==> config.mk <==
export PLATFORM = ihp-sg13g2
export DESIGN_NAME = alu_slice_seq_flat
export DESIGN_NICKNAME = d
export VERILOG_FILES = /design/src/rtl/alu_pkg.sv /design/src/rtl/alu_slice_seq_if.sv /design/src/rtl/alu_181_slice.sv /design/src/rtl/alu_slice_seq.sv /design/src/flat_wrapper.sv
export SDC_FILE = /design/constraint.sdc
export NUM_CORES = 1
export LEC_CHECK = 0
export BUFFER_PORTS_ARGS = -buffer_cell sg13g2_buf_2
export CAP_MARGIN = 20
export CORE_ASPECT_RATIO = 0.9
export CORE_MARGIN = 35
export CORE_UTILIZATION = 45
export CTS_CLUSTER_DIAMETER = 200
export DETAILED_ROUTE_END_ITERATION = 8
export PLACE_DENSITY = 0.68
export SKIP_CTS_REPAIR_TIMING = 1
export SLEW_MARGIN = 20
export SYNTH_ARGS = -nofsm -noshare
export SYNTH_HDL_FRONTEND = slang
export SYNTH_HIERARCHICAL = 1
export SYNTH_SLANG_ARGS = --single-unit
==> constraint.sdc <==
create_clock -name clk -period 2.08 [get_ports clk]
set_clock_uncertainty 0.05 [all_clocks]
set_input_delay 0.416 -clock clk [delete_from_list [all_inputs] [get_ports clk]]
set_output_delay 0.416 -clock clk [all_outputs]
set_load 0.1 [all_outputs]
==> src/rtl/alu_pkg.sv <==
// alu_pkg
//   Shared definitions for the sequential 74181-style ALU slice engine:
//   opcode width, the named opcodes of the {mode, sel[3:0]} encoding, and
//   the control FSM state type.
//   No ports; imported by the interface, the slice model and the top.

package alu_pkg;

  localparam int OP_W = 5;

  // Named opcodes, {mode, sel[3:0]} with active-high data.
  localparam logic [OP_W-1:0] ADD_OP            = 5'b0_1001;
  localparam logic [OP_W-1:0] SUB_OP            = 5'b0_0110;
  localparam logic [OP_W-1:0] A_PLUS_A_OP       = 5'b0_1100;
  localparam logic [OP_W-1:0] A_PLUS_A_AND_B_OP = 5'b0_1000;
  localparam logic [OP_W-1:0] AND_OP            = 5'b1_1011;
  localparam logic [OP_W-1:0] OR_OP             = 5'b1_1110;
  localparam logic [OP_W-1:0] XOR_OP            = 5'b1_0110;
  localparam logic [OP_W-1:0] INV_B_OP          = 5'b1_0101;

  typedef enum logic [1:0] {
    IDLE = 2'd0,
    RUN  = 2'd1,
    DONE = 2'd2
  } state_t;

endpackage

==> src/rtl/alu_slice_seq_if.sv <==
// alu_slice_seq_if
//   Operand/result handshake bundle between the register file side (master)
//   and the sequential ALU (slave).
//   Signals: in_valid/in_ready, a, b, op, cin_n, chain (request side);
//            out_valid/out_ready, result, cout_n, zero (response side).

interface alu_slice_seq_if
  import alu_pkg::*;
#(
  parameter int WIDTH = 16
);

  logic             in_valid;
  logic             in_ready;
  logic [WIDTH-1:0] a;
  logic [WIDTH-1:0] b;
  logic [OP_W-1:0]  op;
  logic             cin_n;
  logic             chain;
  logic             out_valid;
  logic             out_ready;
  logic [WIDTH-1:0] result;
  logic             cout_n;
  logic             zero;

  modport master (
    output in_valid, a, b, op, cin_n, chain, out_ready,
    input  in_ready, out_valid, result, cout_n, zero
  );

  modport slave (
    input  in_valid, a, b, op, cin_n, chain, out_ready,
    output in_ready, out_valid, result, cout_n, zero
  );

endinterface

==> src/rtl/alu_181_slice.sv <==
// alu_181_slice
//   Combinational 4-bit 74181 model, active-high data, active-low carries.
//   Ports: a, b (4-bit operands), mode (1 = logic), sel (function select),
//          cn_n (carry in) -> f (4-bit result), cn4_n (carry out),
//          p_n / g_n (group propagate / generate for a 74182 lookahead).

module alu_181_slice
  import alu_pkg::*;
(
  input  logic [3:0] a,
  input  logic [3:0] b,
  input  logic       mode,
  input  logic [3:0] sel,
  input  logic       cn_n,
  output logic [3:0] f,
  output logic       cn4_n,
  output logic       p_n,
  output logic       g_n
);

  logic [3:0] w_p;
  logic [3:0] w_g;
  logic [3:0] w_sum;
  logic       w_cy;

  // Each bit forms a propagate term (a | b&s0 | ~b&s1) and a generate term
  // (a&~b&s2 | a&b&s3); arithmetic is simply w_p + w_g + carry, and logic
  // mode is the carry-free ~(p ^ g). The carry chain runs in both modes,
  // just like the real part, so cn4_n is valid even for logic opcodes.
  always_comb begin
    w_p   = a | (b & {4{sel[0]}}) | (~b & {4{sel[1]}});
    w_g   = (a & ~b & {4{sel[2]}}) | (a & b & {4{sel[3]}});
    w_sum = '0;
    w_cy  = ~cn_n;
    for (int i = 0; i < 4; i++) begin
      w_sum[i] = w_p[i] ^ w_g[i] ^ w_cy;
      w_cy     = w_g[i] | (w_p[i] & w_cy);
    end
    f     = mode ? ~(w_p ^ w_g) : w_sum;
    cn4_n = ~w_cy;
    p_n   = ~(&w_p);
    g_n   = ~(w_g[3] | (w_p[3] & w_g[2]) | (w_p[3] & w_p[2] & w_g[1]) |
              (w_p[3] & w_p[2] & w_p[1] & w_g[0]));
  end

endmodule

==> src/rtl/alu_slice_seq.sv <==
// alu_slice_seq
//   Multi-cycle ALU: processes a WIDTH-bit operand pair LSB first as
//   4-bit 74181 slices, SLICES_PER_CYCLE slices per clock, with a
//   registered ripple carry between beats and an optional chained carry
//   for multi-precision arithmetic.
//   Ports: clk, rst_n (async, active-low), io_bus (alu_slice_seq_if.slave).

module alu_slice_seq
  import alu_pkg::*;
#(
  parameter int WIDTH            = 16,
  parameter int SLICES_PER_CYCLE = 1
) (
  input  logic           clk,
  input  logic           rst_n,
  alu_slice_seq_if.slave io_bus
);

  localparam int BW      = 4 * SLICES_PER_CYCLE;
  localparam int N_BEATS = WIDTH / BW;
  localparam int BEAT_W  = (N_BEATS > 1) ? $clog2(N_BEATS) : 1;

  state_t              r_state;
  state_t              w_nextState;
  logic [WIDTH-1:0]    r_a;
  logic [WIDTH-1:0]    r_b;
  logic [OP_W-1:0]     r_op;
  logic                r_carryN;
  logic                r_cyN;
  logic [BEAT_W-1:0]   r_beat;
  logic [WIDTH-1:0]    r_acc;
  logic [WIDTH-1:0]    r_result;
  logic                r_coutN;
  logic                r_zero;

  logic                w_inReady;
  logic                w_outValid;
  logic                w_accept;
  logic                w_beatEn;
  logic                w_lastBeat;
  logic [BW-1:0]       w_beatF;
  logic                w_beatCoutN;
  logic [WIDTH-1:0]    w_accNext;
  logic [SLICES_PER_CYCLE-1:0] w_unusedPN;
  logic [SLICES_PER_CYCLE-1:0] w_unusedGN;

  assign w_lastBeat = (r_beat == BEAT_W'(N_BEATS - 1));

  // Operands shift right one beat at a time, so the slices always look at
  // the low BW bits; the carry ripples through the slices of this beat via
  // per-iteration wires. p_n/g_n are kept only for a future 74182 variant.
  for (genvar k = 0; k < SLICES_PER_CYCLE; k++) begin : g_slice
    logic w_cIn;
    logic w_cOut;
    if (k == 0) begin : g_first
      assign w_cIn = r_carryN;
    end else begin : g_next
      assign w_cIn = g_slice[k-1].w_cOut;
    end
    alu_181_slice u_slice (
      .a     (r_a[4*k +: 4]),
      .b     (r_b[4*k +: 4]),
      .mode  (r_op[4]),
      .sel   (r_op[3:0]),
      .cn_n  (w_cIn),
      .f     (w_beatF[4*k +: 4]),
      .cn4_n (w_cOut),
      .p_n   (w_unusedPN[k]),
      .g_n   (w_unusedGN[k])
    );
  end

  assign w_beatCoutN = g_slice[SLICES_PER_CYCLE-1].w_cOut;

  // Result bits enter at the top of the accumulator and move down, so after
  // the last beat the first (least significant) slice lands at bit 0.
  assign w_accNext = (r_acc >> BW) | (WIDTH'(w_beatF) << (WIDTH - BW));

  // State register for the IDLE -> RUN -> DONE sequencer.
  always_ff @(posedge clk or negedge rst_n) begin
    if (!rst_n) begin
      r_state <= IDLE;
    end else begin
      r_state <= w_nextState;
    end
  end

  // Next-state and handshake decode. in_valid is only looked at in IDLE,
  // so a request arriving together with out_ready in DONE waits a cycle.
  always_comb begin
    w_nextState = r_state;
    w_inReady   = 1'b0;
    w_outValid  = 1'b0;
    w_accept    = 1'b0;
    w_beatEn    = 1'b0;
    case (r_state)
      IDLE: begin
        w_inReady = 1'b1;
        if (io_bus.in_valid) begin
          w_accept    = 1'b1;
          w_nextState = RUN;
        end
      end
      RUN: begin
        w_beatEn = 1'b1;
        if (w_lastBeat) begin
          w_nextState = DONE;
        end
      end
      DONE: begin
        w_outValid = 1'b1;
        if (io_bus.out_ready) begin
          w_nextState = IDLE;
        end
      end
      default: w_nextState = IDLE;
    endcase
  end

  // Datapath: latch the request on accept, step one beat per RUN cycle, and
  // publish result/flags only on the last beat so the outputs stay frozen
  // for the whole DONE phase. r_cyN remembers the final carry for chaining.
  always_ff @(posedge clk or negedge rst_n) begin
    if (!rst_n) begin
      r_a      <= '0;
      r_b      <= '0;
      r_op     <= '0;
      r_carryN <= 1'b1;
      r_cyN    <= 1'b1;
      r_beat   <= '0;
      r_acc    <= '0;
      r_result <= '0;
      r_coutN  <= 1'b1;
      r_zero   <= 1'b0;
    end else if (w_accept) begin
      r_a      <= io_bus.a;
      r_b      <= io_bus.b;
      r_op     <= io_bus.op;
      r_carryN <= io_bus.chain ? r_cyN : io_bus.cin_n;
      r_beat   <= '0;
    end else if (w_beatEn) begin
      r_a      <= r_a >> BW;
      r_b      <= r_b >> BW;
      r_acc    <= w_accNext;
      r_carryN <= w_beatCoutN;
      r_beat   <= r_beat + BEAT_W'(1);
      if (w_lastBeat) begin
        r_result <= w_accNext;
        r_coutN  <= w_beatCoutN;
        r_cyN    <= w_beatCoutN;
        r_zero   <= (w_accNext == '0);
      end
    end
  end

  assign io_bus.in_ready  = w_inReady;
  assign io_bus.out_valid = w_outValid;
  assign io_bus.result    = r_result;
  assign io_bus.cout_n    = r_coutN;
  assign io_bus.zero      = r_zero;

endmodule

==> src/flat_wrapper.sv <==
// flat-port wrapper written by rule: the top's interface ports become plain ports
module alu_slice_seq_flat import alu_pkg::*;
#(
  parameter int WIDTH            = 16,
  parameter int SLICES_PER_CYCLE = 1
)
  (clk, rst_n, io_bus_in_valid, io_bus_a, io_bus_b, io_bus_op, io_bus_cin_n, io_bus_chain, io_bus_out_ready, io_bus_in_ready, io_bus_out_valid, io_bus_result, io_bus_cout_n, io_bus_zero);
  alu_slice_seq_if #(.WIDTH(WIDTH)) io_bus_i ();
  input  logic clk;
  input  logic rst_n;
  input wire logic [$bits(io_bus_i.in_valid)-1:0] io_bus_in_valid;
  input wire logic [$bits(io_bus_i.a)-1:0] io_bus_a;
  input wire logic [$bits(io_bus_i.b)-1:0] io_bus_b;
  input wire logic [$bits(io_bus_i.op)-1:0] io_bus_op;
  input wire logic [$bits(io_bus_i.cin_n)-1:0] io_bus_cin_n;
  input wire logic [$bits(io_bus_i.chain)-1:0] io_bus_chain;
  input wire logic [$bits(io_bus_i.out_ready)-1:0] io_bus_out_ready;
  output wire logic [$bits(io_bus_i.in_ready)-1:0] io_bus_in_ready;
  output wire logic [$bits(io_bus_i.out_valid)-1:0] io_bus_out_valid;
  output wire logic [$bits(io_bus_i.result)-1:0] io_bus_result;
  output wire logic [$bits(io_bus_i.cout_n)-1:0] io_bus_cout_n;
  output wire logic [$bits(io_bus_i.zero)-1:0] io_bus_zero;
  assign io_bus_i.in_valid = io_bus_in_valid;
  assign io_bus_i.a = io_bus_a;
  assign io_bus_i.b = io_bus_b;
  assign io_bus_i.op = io_bus_op;
  assign io_bus_i.cin_n = io_bus_cin_n;
  assign io_bus_i.chain = io_bus_chain;
  assign io_bus_i.out_ready = io_bus_out_ready;
  assign io_bus_in_ready = io_bus_i.in_ready;
  assign io_bus_out_valid = io_bus_i.out_valid;
  assign io_bus_result = io_bus_i.result;
  assign io_bus_cout_n = io_bus_i.cout_n;
  assign io_bus_zero = io_bus_i.zero;
  alu_slice_seq #(.WIDTH(WIDTH), .SLICES_PER_CYCLE(SLICES_PER_CYCLE)) u_core (.clk(clk), .rst_n(rst_n), .io_bus(io_bus_i));
endmodule
Word level (Yosys, flattened, before mapping) --
Index checks and enable logic that the tools add are counted. Widths: inputs -> output; s select.
Word-level totals: register bits after elaboration 76, bits in latches 0, RAM bits 0, ROM bits 0, memories kept 0
Cells by class: $add $sub $neg 1, multipliers 0, div/mod/pow operators 0, $lt $le $gt $ge 0, equal/unequal tests 6, shifts and indexed selects 0, multiplexer cells 19, bitwise logic cells 32, reductions and logical operators 6
Operators by type and width (number):
- $mux 16 | 4
- $and 4x4->4 | 6
- $logic_not 16->1 | 1
- $or 12x16->16 | 1
- $or 4x4->4 | 3
- $mux 2 | 5
- $mux 1 | 8
- $not 4->4 | 2
- $xor 1x1->1 | 8
- $pmux 2 s3 | 1
- $reduce_and 3->1 | 2
- $and 1x1->1 | 4
- $eq 2x2->1 const B | 2
- $mux 4 | 1
- $ne 2x2->1 const B | 2
- $or 1x1->1 | 4
- $xor 4x4->4 | 1
- $not 1->1 | 3
- $add 2x1->2 const B | 1
- $eq 2x1->1 const B | 1
- $logic_not 2->1 | 1
- $ne 2x1->1 const B | 1
- $reduce_and 2->1 | 1
- $reduce_bool 2->1 | 1

Logic depth before layout (Yosys ltp) --
Gate-level depths: netlist of run 1.
depth in word-level cells 14, mapped depth 9, depth with buffers taken out 9

By module --
The synthesis of run 1 kept the hierarchy.
By module, submodules not included:
- alu_slice_seq | instances 1, cells an instance 249, area an instance 5387.8 um^2, sequential area each 3527.2 um^2
- alu_181_slice | instances 1, cells an instance 50, area an instance 567.8 um^2, sequential area each 0.0 um^2

Worst setup path before layout of run 1 --
Ideal clock, no wire load.
path type reg2out, start point reg u_core.r_state[1], end point out io_bus_out_valid, data arrival time 0.865 ns, required time 1.614 ns, path slack 0.749 ns, stages on the path, launching flop included 2, buffers on the path 0, cells stage by stage dfrbpq_1 > nor2b_1
Between the ends: word-level cells in the longest chain between the ends 2
RTL lines:
- start: declaration | line alu_slice_seq.sv:23 | state_t r_state;
- start signal: assignment | line alu_slice_seq.sv:84 | r_state <= w_nextState;
- $eq 2x2->1 | line alu_slice_seq.sv:96 | case (r_state)
- $mux 1 | line alu_slice_seq.sv:96
- end: declaration | line flat_wrapper.sv:19 | output wire logic [$bits(io_bus_i.out_valid)-1:0] io_bus_out_valid;
Every way passes these cells.

Worst setup path after layout of run 1 --
start point reg u_core.r_state[0], end point reg u_core.r_result[6] (netlist: u_core/io_bus.result[6])
Between the ends: word-level cells in the longest chain between the ends 4, elaborated cells on any way between the ends 6, classes of those cells eq/ne: 1; mux: 2; bitwise: 1; reduce/logical: 2
RTL lines:
- $logic_not 2->1 | line alu_slice_seq.sv:96
- $mux 1 | line alu_slice_seq.sv:96
- $not 1->1 (no line)
- $reduce_and 3->1 (no line) (*)
- end signal: assignment | line alu_slice_seq.sv:148 | r_result <= w_accNext;
- end: declaration | line alu_slice_seq.sv:32 | logic [WIDTH-1:0] r_result;
Every way passes the cells marked *; elsewhere a longest branch is shown, timed or not. A chain may end at the register's enable or synchronous reset.

==> results.yml, run 1 <==
outcome:
  run_status: "finished with violations"
  violations: "max-fanout violations"
yosys:
  synth_warnings: 5
  synth_nets: 337
  avgSynthCellArea_sq_um: 20.1
  syn-cell-area_sq_um: 5910
  synthCells: 294
sta:
  finalSetupTns_ns: 0
  post-route-period-util_pct: 70.0
  fmax_mhz: 687
  setup_viol: 0
  slew_headroom_pct: 87.5
  hold_violations: 0
  rsz0062_at_grt: "no"
  fanout_violations: 1
  min_period_ns: 1.46
  tightest_slew_ns: 0.313
  maxSlewViolCount: 0
placement:
  port-buffer-count: 62
  place_congestion: 0.526
  dpl-instance-area_sq_um: 6540
  dp_hpwl_mm: 8.90
routing:
  first_iter_violations: 110
  dr.pass1.iters: 4
  wl_per_cell_um: 28.4
  finalWirelength_mm: 11.3
  wl_metal3_mm: 5.26
  drc: 0
  routed-via-count: 2331
  ant_nets: 0
  routed_via_density: 5.87
  wl_metal4_um: 78
  wl_metal2_mm: 5.91
floorplan:
  core_area_sq_um: 12800
  io_pins: 63
  rows: 28
  die_h_um: 179
  initial_utilization_pct: 46.3
  die_w_um: 191
  nWellTaps: 0
  die_area_sq_um: 34100
critical_path:
  cp.arrival_ns: 1.62
  critical_path_peak_fanout: 8
  worst_setup_path_start_kind: "flip-flop"
  worstSetupPathType: "flip-flop to flip-flop"
  crit_path_end_kind: "flip-flop"
  worstPathRequired_ns: 2.24
cells_and_area:
  nets: 434
  fin_util_pct: 54.7
  areaGrowthSynthToFinish_pct: 18.0
  final_cell_area_sq_um: 6970
  diodes: 0
  fillCellCount: 699
  layout-drive-gt1-share_pct: 22.7
worst_hold_path:
  min_path_type: "primary input to flip-flop"
clocking:
  htreeDepth: 4
  cts_buffer_depth: 2
  numClockSinks: 72
  insertion_delay_ns: 0.33
  path_clk_slew_ns: 0.03
  cts_tree: "done"
  root_buffer: "buf_4"
  cts_made_buffers: 17
grt:
  grt_overflow_total: 0
  grt_usage_pct: 4.52
  antenna_found_initial: 0
  grt_pass1_wl_mm: 17.0
  grt_max_degree: 17
  grt_pass1_vias: 2461
power:
  leakagePower_nw: 402
  powerDensity_nw_per_um2: 903
  power_mw: 6.29
  ir_drop_v: 0.0106
job:
  cap_violations: 0
[placed cells by master, fill, tap and decap left out]
cell       n
xnor2_1    3
and2_1     2
a22oi_1   25
mux2_1    41
nand3b_1   1
inv_1     12
nand2b_1   6
nand2_2    2
nand4_1    1
a21oi_1    3
o21ai_1   14
buf_8     16
nor2_1     6
or3_1      1
nor2b_1    3
dfrbpq_1  72
mux2_2     1
nand2_1   75
a21oi_2    3
nor3_2     1
nor2_2     2
xor2_1     2
buf_2     63
nand3_1    1
buf_1     31
nor4_1     4
or2_2      1
or2_1      4
buf_4      1
[through the flow]
| step | setup slack (ns) | instances | hold slack, ns |
|---|---|---|---|
| 2_1_floorplan | 0.749 | 294 | 0.216 |
| 3_3_place_gp | 0.690 | 372 | 0.226 |
| 3_5_place_dp | 0.614 | 372 | 0.230 |
| 4_1_cts | 0.598 | 397 | 0.179 |
| 5_1_grt | 0.461 | 397 | 0.170 |
| 6_report | 0.624 | 397 | 0.193 |
[worst max-delay path, cell delays in order (launching register included)]
cell and delay (ns):
dfrbpq_1 0.21, nor2b_1 0.30, nand3_1 0.36, buf_1 0.24
mux2_1 0.17
[sequential cells by signal (all words and copies together), names as in the netlist]
| name | flops |
|---|---|
| u_core/r_b | 16 |
| u_core/io_bus.result | 16 |
| u_core/r_beat | 2 |
| u_core/r_state | 2 |
| u_core/r_acc | 12 |
| u_core/io_bus.zero | 1 |
| u_core/r_op | 5 |
| u_core/io_bus.cout_n | 1 |
| u_core/g_slice.w_cIn | 1 |
| u_core/r_a | 16 |
[cell type report]
type / instances / area [sq um] / area share, %
Clock buffer: 17 / 392 / 5.62
Multi-Input combinational cell: 202 / 2190 / 31.4
Inverter: 4 / 21.8 / 0.312
Clock inverter: 8 / 43.5 / 0.625
Sequential cell: 72 / 3530 / 50.6
Timing Repair Buffer: 94 / 797 / 11.4
[per-layer routing]
layer   vias up  global-route usage [%]  share of wire [%]
Metal5        -                       0               0.12
Metal4        2                       0               0.69
Metal3       15                    7.56                 47
Metal2     1038                    10.9                 53
Metal1     1276                       -                  -
[worst paths after layout]
check                                              start                                   to  slack, ns  cells after the start
max                        u_core/r_state[0]$_DFFE_PN0P_  u_core/io_bus.result[6]$_DFFE_PN0P_       0.62                      4
min                                         io_bus_b[14]           u_core/r_b[14]$_DFFE_PN0P_       0.19                      3
max reg2reg                u_core/r_state[0]$_DFFE_PN0P_  u_core/io_bus.result[6]$_DFFE_PN0P_       0.62                      4
min reg2reg                    u_core/r_a[4]$_DFFE_PN0P_            u_core/r_a[4]$_DFFE_PN0P_       0.24                      2
max in group asynchronous                          rst_n           u_core/r_op[3]$_DFFE_PN0P_       1.20                      3
min in group asynchronous                          rst_n           u_core/r_b[12]$_DFFE_PN0P_       0.24                      1
[power breakdown]
group | internal (mW) | switching (mW)
clock | 0.590 | 0.371
sequential | 2.80 | 0.304
combinational | 0.850 | 1.38
total | 4.24 | 2.05
No activity file was read; power rests on OpenSTA's default activity.
==> run 2, diff against run 1 <==
Clock period 2.08 ns to 1.45 ns, I/O delays scaled along.
==> run 2 against run 1 <==
Worst hold slack lost 0.13 ns. Via count increased by 3.7%. First-iteration DRC count shrank 4.5%. Power grew 47%. Core utilization is 1.2 points higher. Maximum frequency grew 6.1%. Combinational power increased by 52%. Worst setup slack got worse by 0.55 ns. Highest routed layer is now Metal4. Non-clock buffer count grew 8. The run still ends with max-fanout violations unresolved. Die area did not move.
==> results.yml, run 2 (synthesized netlist as in run 1, its figures left out) <==
clocking:
  path_clk_slew_ns: 0.03
  cts_tree: "done"
  numClockSinks: 72
  cts_made_buffers: 17
  root_buffer: "buf_4"
  htreeDepth: 4
  cts_buffer_depth: 2
  insertion_delay_ns: 0.33
floorplan:
  io_pins: 63
  die_w_um: 191
  nWellTaps: 0
  die_area_sq_um: 34100
  initial_utilization_pct: 46.3
  core_area_sq_um: 12800
  die_h_um: 179
  rows: 28
sta:
  hold_ws_ns: 0.0664
  finalSetupTns_ns: 0
  maxSlewViolCount: 0
  timing.final.ws_setup_ns: 0.0778
  min_period_ns: 1.37
  post-route-period-util_pct: 94.6
  tightest_slew_ns: 0.230
  fmax_mhz: 729
  fanout_violations: 1
  setup_viol: 0
  hold_violations: 0
  slew_headroom_pct: 90.8
placement:
  port-buffer-count: 62
  dp_cells: 376
  place_congestion: 0.521
  dp_hpwl_mm: 9.02
  pre_cts_slack_ns: 0.0349
  dpl-instance-area_sq_um: 6620
cells_and_area:
  instances_no_fill: 405
  layout_commonest_cell: "nand2_1"
  layout-drive-gt1-share_pct: 25.7
  nets: 442
  mostFrequentLayoutCells: "75 x nand2_1, 69 x dfrbpq_1, 68 x buf_2, 41 x mux2_1, 31 x buf_1"
  fin_util_pct: 55.9
  final_cell_area_sq_um: 7130
  diodes: 0
  areaGrowthSynthToFinish_pct: 20.6
routing:
  first_iter_violations: 105
  wl_per_cell_um: 28.5
  finalWirelength_mm: 11.5
  wl_metal2_mm: 6.08
  routed_via_density: 5.97
  wl_metal4_um: 138
  drc: 0
  routed-via-count: 2417
  ant_nets: 0
  wl_metal3_mm: 5.31
  dr.pass1.iters: 4
grt:
  grt_pass1_vias: 2564
  grt_overflow_total: 0
  grt_pass1_wl_mm: 17.4
  grt_max_degree: 17
  antenna_found_initial: 0
  grt_usage_pct: 4.58
critical_path:
  crit_path_end_kind: "flip-flop"
  slowest_stage: "dfrbpq_2"
  cpMostUsedCell: "o21ai_1"
  worst_setup_path_start_kind: "flip-flop"
  critical_path_buf_inv_count: 0
  cp.arrival_ns: 1.52
  crit_family: "simple AND/OR/NAND/NOR gates"
  worstPathRequired_ns: 1.60
  cpPeakStageDelay_ns: 0.21
  crit_chain: "mux2_1, nand2_2, nand3b_1, o21ai_1, xor2_1, nor4_2, nand4_1, o21ai_1"
  worstSetupPathType: "flip-flop to flip-flop"
  critical_path_peak_fanout: 5
  ff2ff_setup_slack_ns: 0.08
power:
  leakagePower_nw: 396
  powerDensity_nw_per_um2: 1300
  ir_drop_v: 0.0244
  power_mw: 9.25
worst_hold_path:
  min_path_type: "primary input to flip-flop"
outcome:
  run_status: "finished with violations"
  violations: "max-fanout violations"
job:
  cap_violations: 0
## run 2: metal layers
layer | global-route usage, % | up-vias | part of all wire (%)
Metal5 | 0 | - | 0
Metal4 | 0 | 0 | 1.2
Metal3 | 7.78 | 25 | 46
Metal2 | 10.9 | 1105 | 53
Metal1 | - | 1287 | -
## run 2: cell type report
| type | instances | area, sq um |
|---|---|---|
| flip-flops and latches | 72 | 3530 |
| repair buffers | 102 | 913 |
| inverters | 4 | 21.8 |
| clock inverters | 8 | 43.5 |
| clock buffers | 17 | 392 |
| fillers | 695 | 5630 |
| multi-input cells | 202 | 2220 |
## run 2: worst paths after layout
| check | start | to | depth (start not counted) |
|---|---|---|---|
| max | u_core/r_b[1]$_DFFE_PN0P_ | u_core/io_bus.zero$_DFFE_PN0P_ | 8 |
| min | io_bus_b[13] | u_core/r_b[13]$_DFFE_PN0P_ | 3 |
| max reg2reg | u_core/r_b[1]$_DFFE_PN0P_ | u_core/io_bus.zero$_DFFE_PN0P_ | 8 |
| min reg2reg | u_core/r_b[6]$_DFFE_PN0P_ | u_core/r_b[6]$_DFFE_PN0P_ | 2 |
| max in group asynchronous | rst_n | u_core/r_a[5]$_DFFE_PN0P_ | 3 |
| min in group asynchronous | rst_n | u_core/r_b[12]$_DFFE_PN0P_ | 1 |
## run 2: power breakdown
part | internal [mW] | total [mW] | switching (mW)
Combinational | 1.35 | 3.39 | 2.05
Clock | 0.847 | 1.39 | 0.544
Sequential | 4.02 | 4.47 | 0.444
## run 2: worst register-to-register path, stage delays in order (launching register included)
cell and delay (ns):
dfrbpq_2 0.21, mux2_1 0.17, nand2_2 0.06, nand3b_1 0.10, o21ai_1 0.12, xor2_1 0.15, nor4_2 0.13, nand4_1 0.14
o21ai_1 0.10
==> run 3, diff against run 2 <==
Clock period 1.45 ns to 1.6 ns, I/O delays scaled along.
==> run 3 against run 2 <==
The flow still finishes with violations (max-fanout violations). Worst setup slack improved by 0.12 ns. Sequential share of layout area rose by 0.76 points. Worst hold slack improved by 0.025 ns. Die area did not move. Highest routed layer unchanged. First-iteration DRC count rose by 21%. Largest cell class unchanged. Routed wire length fell by 1.9%. Clock power fell by 10%. Cell count fell by 0.99%. Global-route usage fell by 0.10 points.
==> results.yml, run 3 (synthesized netlist as in run 1, its figures left out) <==
outcome:
  run_status: "finished with violations"
  violations: "max-fanout violations"
cells_and_area:
  diodes: 0
  multi_input_area_sq_um: 2190
  mostFrequentLayoutCells: "75 x nand2_1, 72 x dfrbpq_1, 67 x buf_2, 41 x mux2_1, 31 x buf_1"
  areaGrowthSynthToFinish_pct: 18.6
  fillCellCount: 710
  seq_area_sq_um: 3530
  fin_util_pct: 55.0
  nets: 438
  instances_no_fill: 401
  layout-drive-gt1-share_pct: 23.4
  layout_commonest_cell: "nand2_1"
clocking:
  numClockSinks: 72
  insertion_delay_ns: 0.33
  cts_made_buffers: 17
  cts_tree: "done"
  root_buffer: "buf_4"
  path_clk_slew_ns: 0.04
  htreeDepth: 4
  cts_buffer_depth: 2
critical_path:
  crit_chain: "mux2_1, and2_1, nor2_1, o21ai_1, xnor2_1, nor4_1, nand4_1, o21ai_1"
  crit_cells: 8
  critical_path_buf_inv_count: 0
  cpMostUsedCell: "o21ai_1"
  critical_path.startpoint: "u_core/r_b[0]$_DFFE_PN0P_"
  worstSetupPathType: "flip-flop to flip-flop"
  ff2ff_setup_slack_ns: 0.19
  worst_setup_path_start_kind: "flip-flop"
  crit_path_end: "u_core/io_bus.zero$_DFFE_PN0P_"
  r2r-end: "u_core/io_bus.zero$_DFFE_PN0P_"
  cp.arrival_ns: 1.56
  worstPathRequired_ns: 1.75
  r2r-start: "u_core/r_b[0]$_DFFE_PN0P_"
  r2r.worst_path.cells: 8
  crit_family: "simple AND/OR/NAND/NOR gates"
  crit_path_end_kind: "flip-flop"
  slowest_stage: "dfrbpq_1"
  critical_path_peak_fanout: 5
  cpPeakStageDelay_ns: 0.23
power:
  p_int_mw: 5.52
  p_comb_share_pct: 35.4
  netSwitchingFraction_pct: 32.5
  pwr-share-seq_pct: 49.3
  clock_power_share_pct: 15.3
  power_mw: 8.19
  p_switching_mw: 2.66
  powerDensity_nw_per_um2: 1170
  leakagePower_nw: 401
  ir_drop_v: 0.0120
sta:
  maxSlewViolCount: 0
  fanout_violations: 1
  rsz0062_at_grt: "no"
  min_period_ns: 1.41
  slew_headroom_pct: 89.2
  hold_ws_ns: 0.0913
  tightest_slew_ns: 0.270
  fmax_mhz: 711
  hold_violations: 0
  finalSetupTns_ns: 0
  setup_viol: 0
  post-route-period-util_pct: 87.8
placement:
  port-buffer-count: 62
  dp_hpwl_mm: 9.00
  dp_cells: 376
  place_congestion: 0.520
floorplan:
  initial_utilization_pct: 46.3
  io_pins: 63
  die_area_sq_um: 34100
  die_h_um: 179
  core_area_sq_um: 12800
  rows: 28
  die_w_um: 191
  nWellTaps: 0
routing:
  wl_per_cell_um: 28.2
  drc: 0
  routed-via-count: 2373
  first_iter_violations: 127
  routed_via_density: 5.92
  finalWirelength_mm: 11.3
  ant_nets: 0
  dr.pass1.iters: 4
grt:
  antenna_found_initial: 0
  grt_pass1_wl_mm: 16.9
  grt_max_degree: 17
  grt_overflow_total: 0
  grt_usage_pct: 4.48
  grt_pass1_vias: 2492
job:
  cap_violations: 0
worst_hold_path:
  min_path_type: "primary input to flip-flop"
==> run 3: power by group through the flow <==
stage	registers, mW	clock network, mW	logic, mW
2_1_floorplan	4.62	0	1.69
3_3_place_gp	4.05	0	2.88
3_5_place_dp	4.07	0	2.91
4_1_cts	4.05	1.28	2.92
5_1_grt	4.12	1.34	3.11
6_report	4.04	1.25	2.90
==> run 3: metal layers <==
metal,GRT usage (%),vias to the layer above,wire [um]
Metal1,-,1283,-
Metal2,10.6,1064,5970
Metal3,7.62,26,5230
Metal4,0,0,112
Metal5,0,-,0
==> run 3: worst min path at each step <==
stage | startpoint | endpoint | slack [ns] | cells past startpoint
3_3_place_gp | u_core/r_a[4]$_DFFE_PN0P_ | u_core/r_a[4]$_DFFE_PN0P_ | 0.23 | 2
4_1_cts | io_bus_b[15] | u_core/r_b[15]$_DFFE_PN0P_ | 0.08 | 3
2_1_floorplan | u_core/g_slice[0].w_cIn$_DFFE_PN1P_ | u_core/g_slice[0].w_cIn$_DFFE_PN1P_ | 0.22 | 2
5_1_grt | io_bus_b[15] | u_core/r_b[15]$_DFFE_PN0P_ | 0.07 | 3
3_5_place_dp | u_core/r_a[4]$_DFFE_PN0P_ | u_core/r_a[4]$_DFFE_PN0P_ | 0.23 | 2
6_report | io_bus_b[12] | u_core/r_b[12]$_DFFE_PN0P_ | 0.09 | 3
==> run 3: area by class of cell <==
type,count,area share [%]
Clock buffer,17,5.59
Sequential cell,72,50.3
Clock inverter,8,0.621
Multi-Input combinational cell,202,31.3
Timing Repair Buffer,98,11.9
Inverter,4,0.311
==> run 3: stage by stage <==
stage	instance area (sq um)	setup WS [ns]
after detailed placement	6570	0.217
after CTS	7010	0.208
after global placement	6570	0.278
final	7010	0.194
after global routing	7010	0.0868
after floorplan	5910	0.284
==> run 3: worst register-to-register path: stages (launching register included) <==
cell and delay, ns:
dfrbpq_1 0.23, mux2_1 0.20, and2_1 0.09, nor2_1 0.06, o21ai_1 0.06, xnor2_1 0.14
nor4_1 0.20, nand4_1 0.15, o21ai_1 0.10
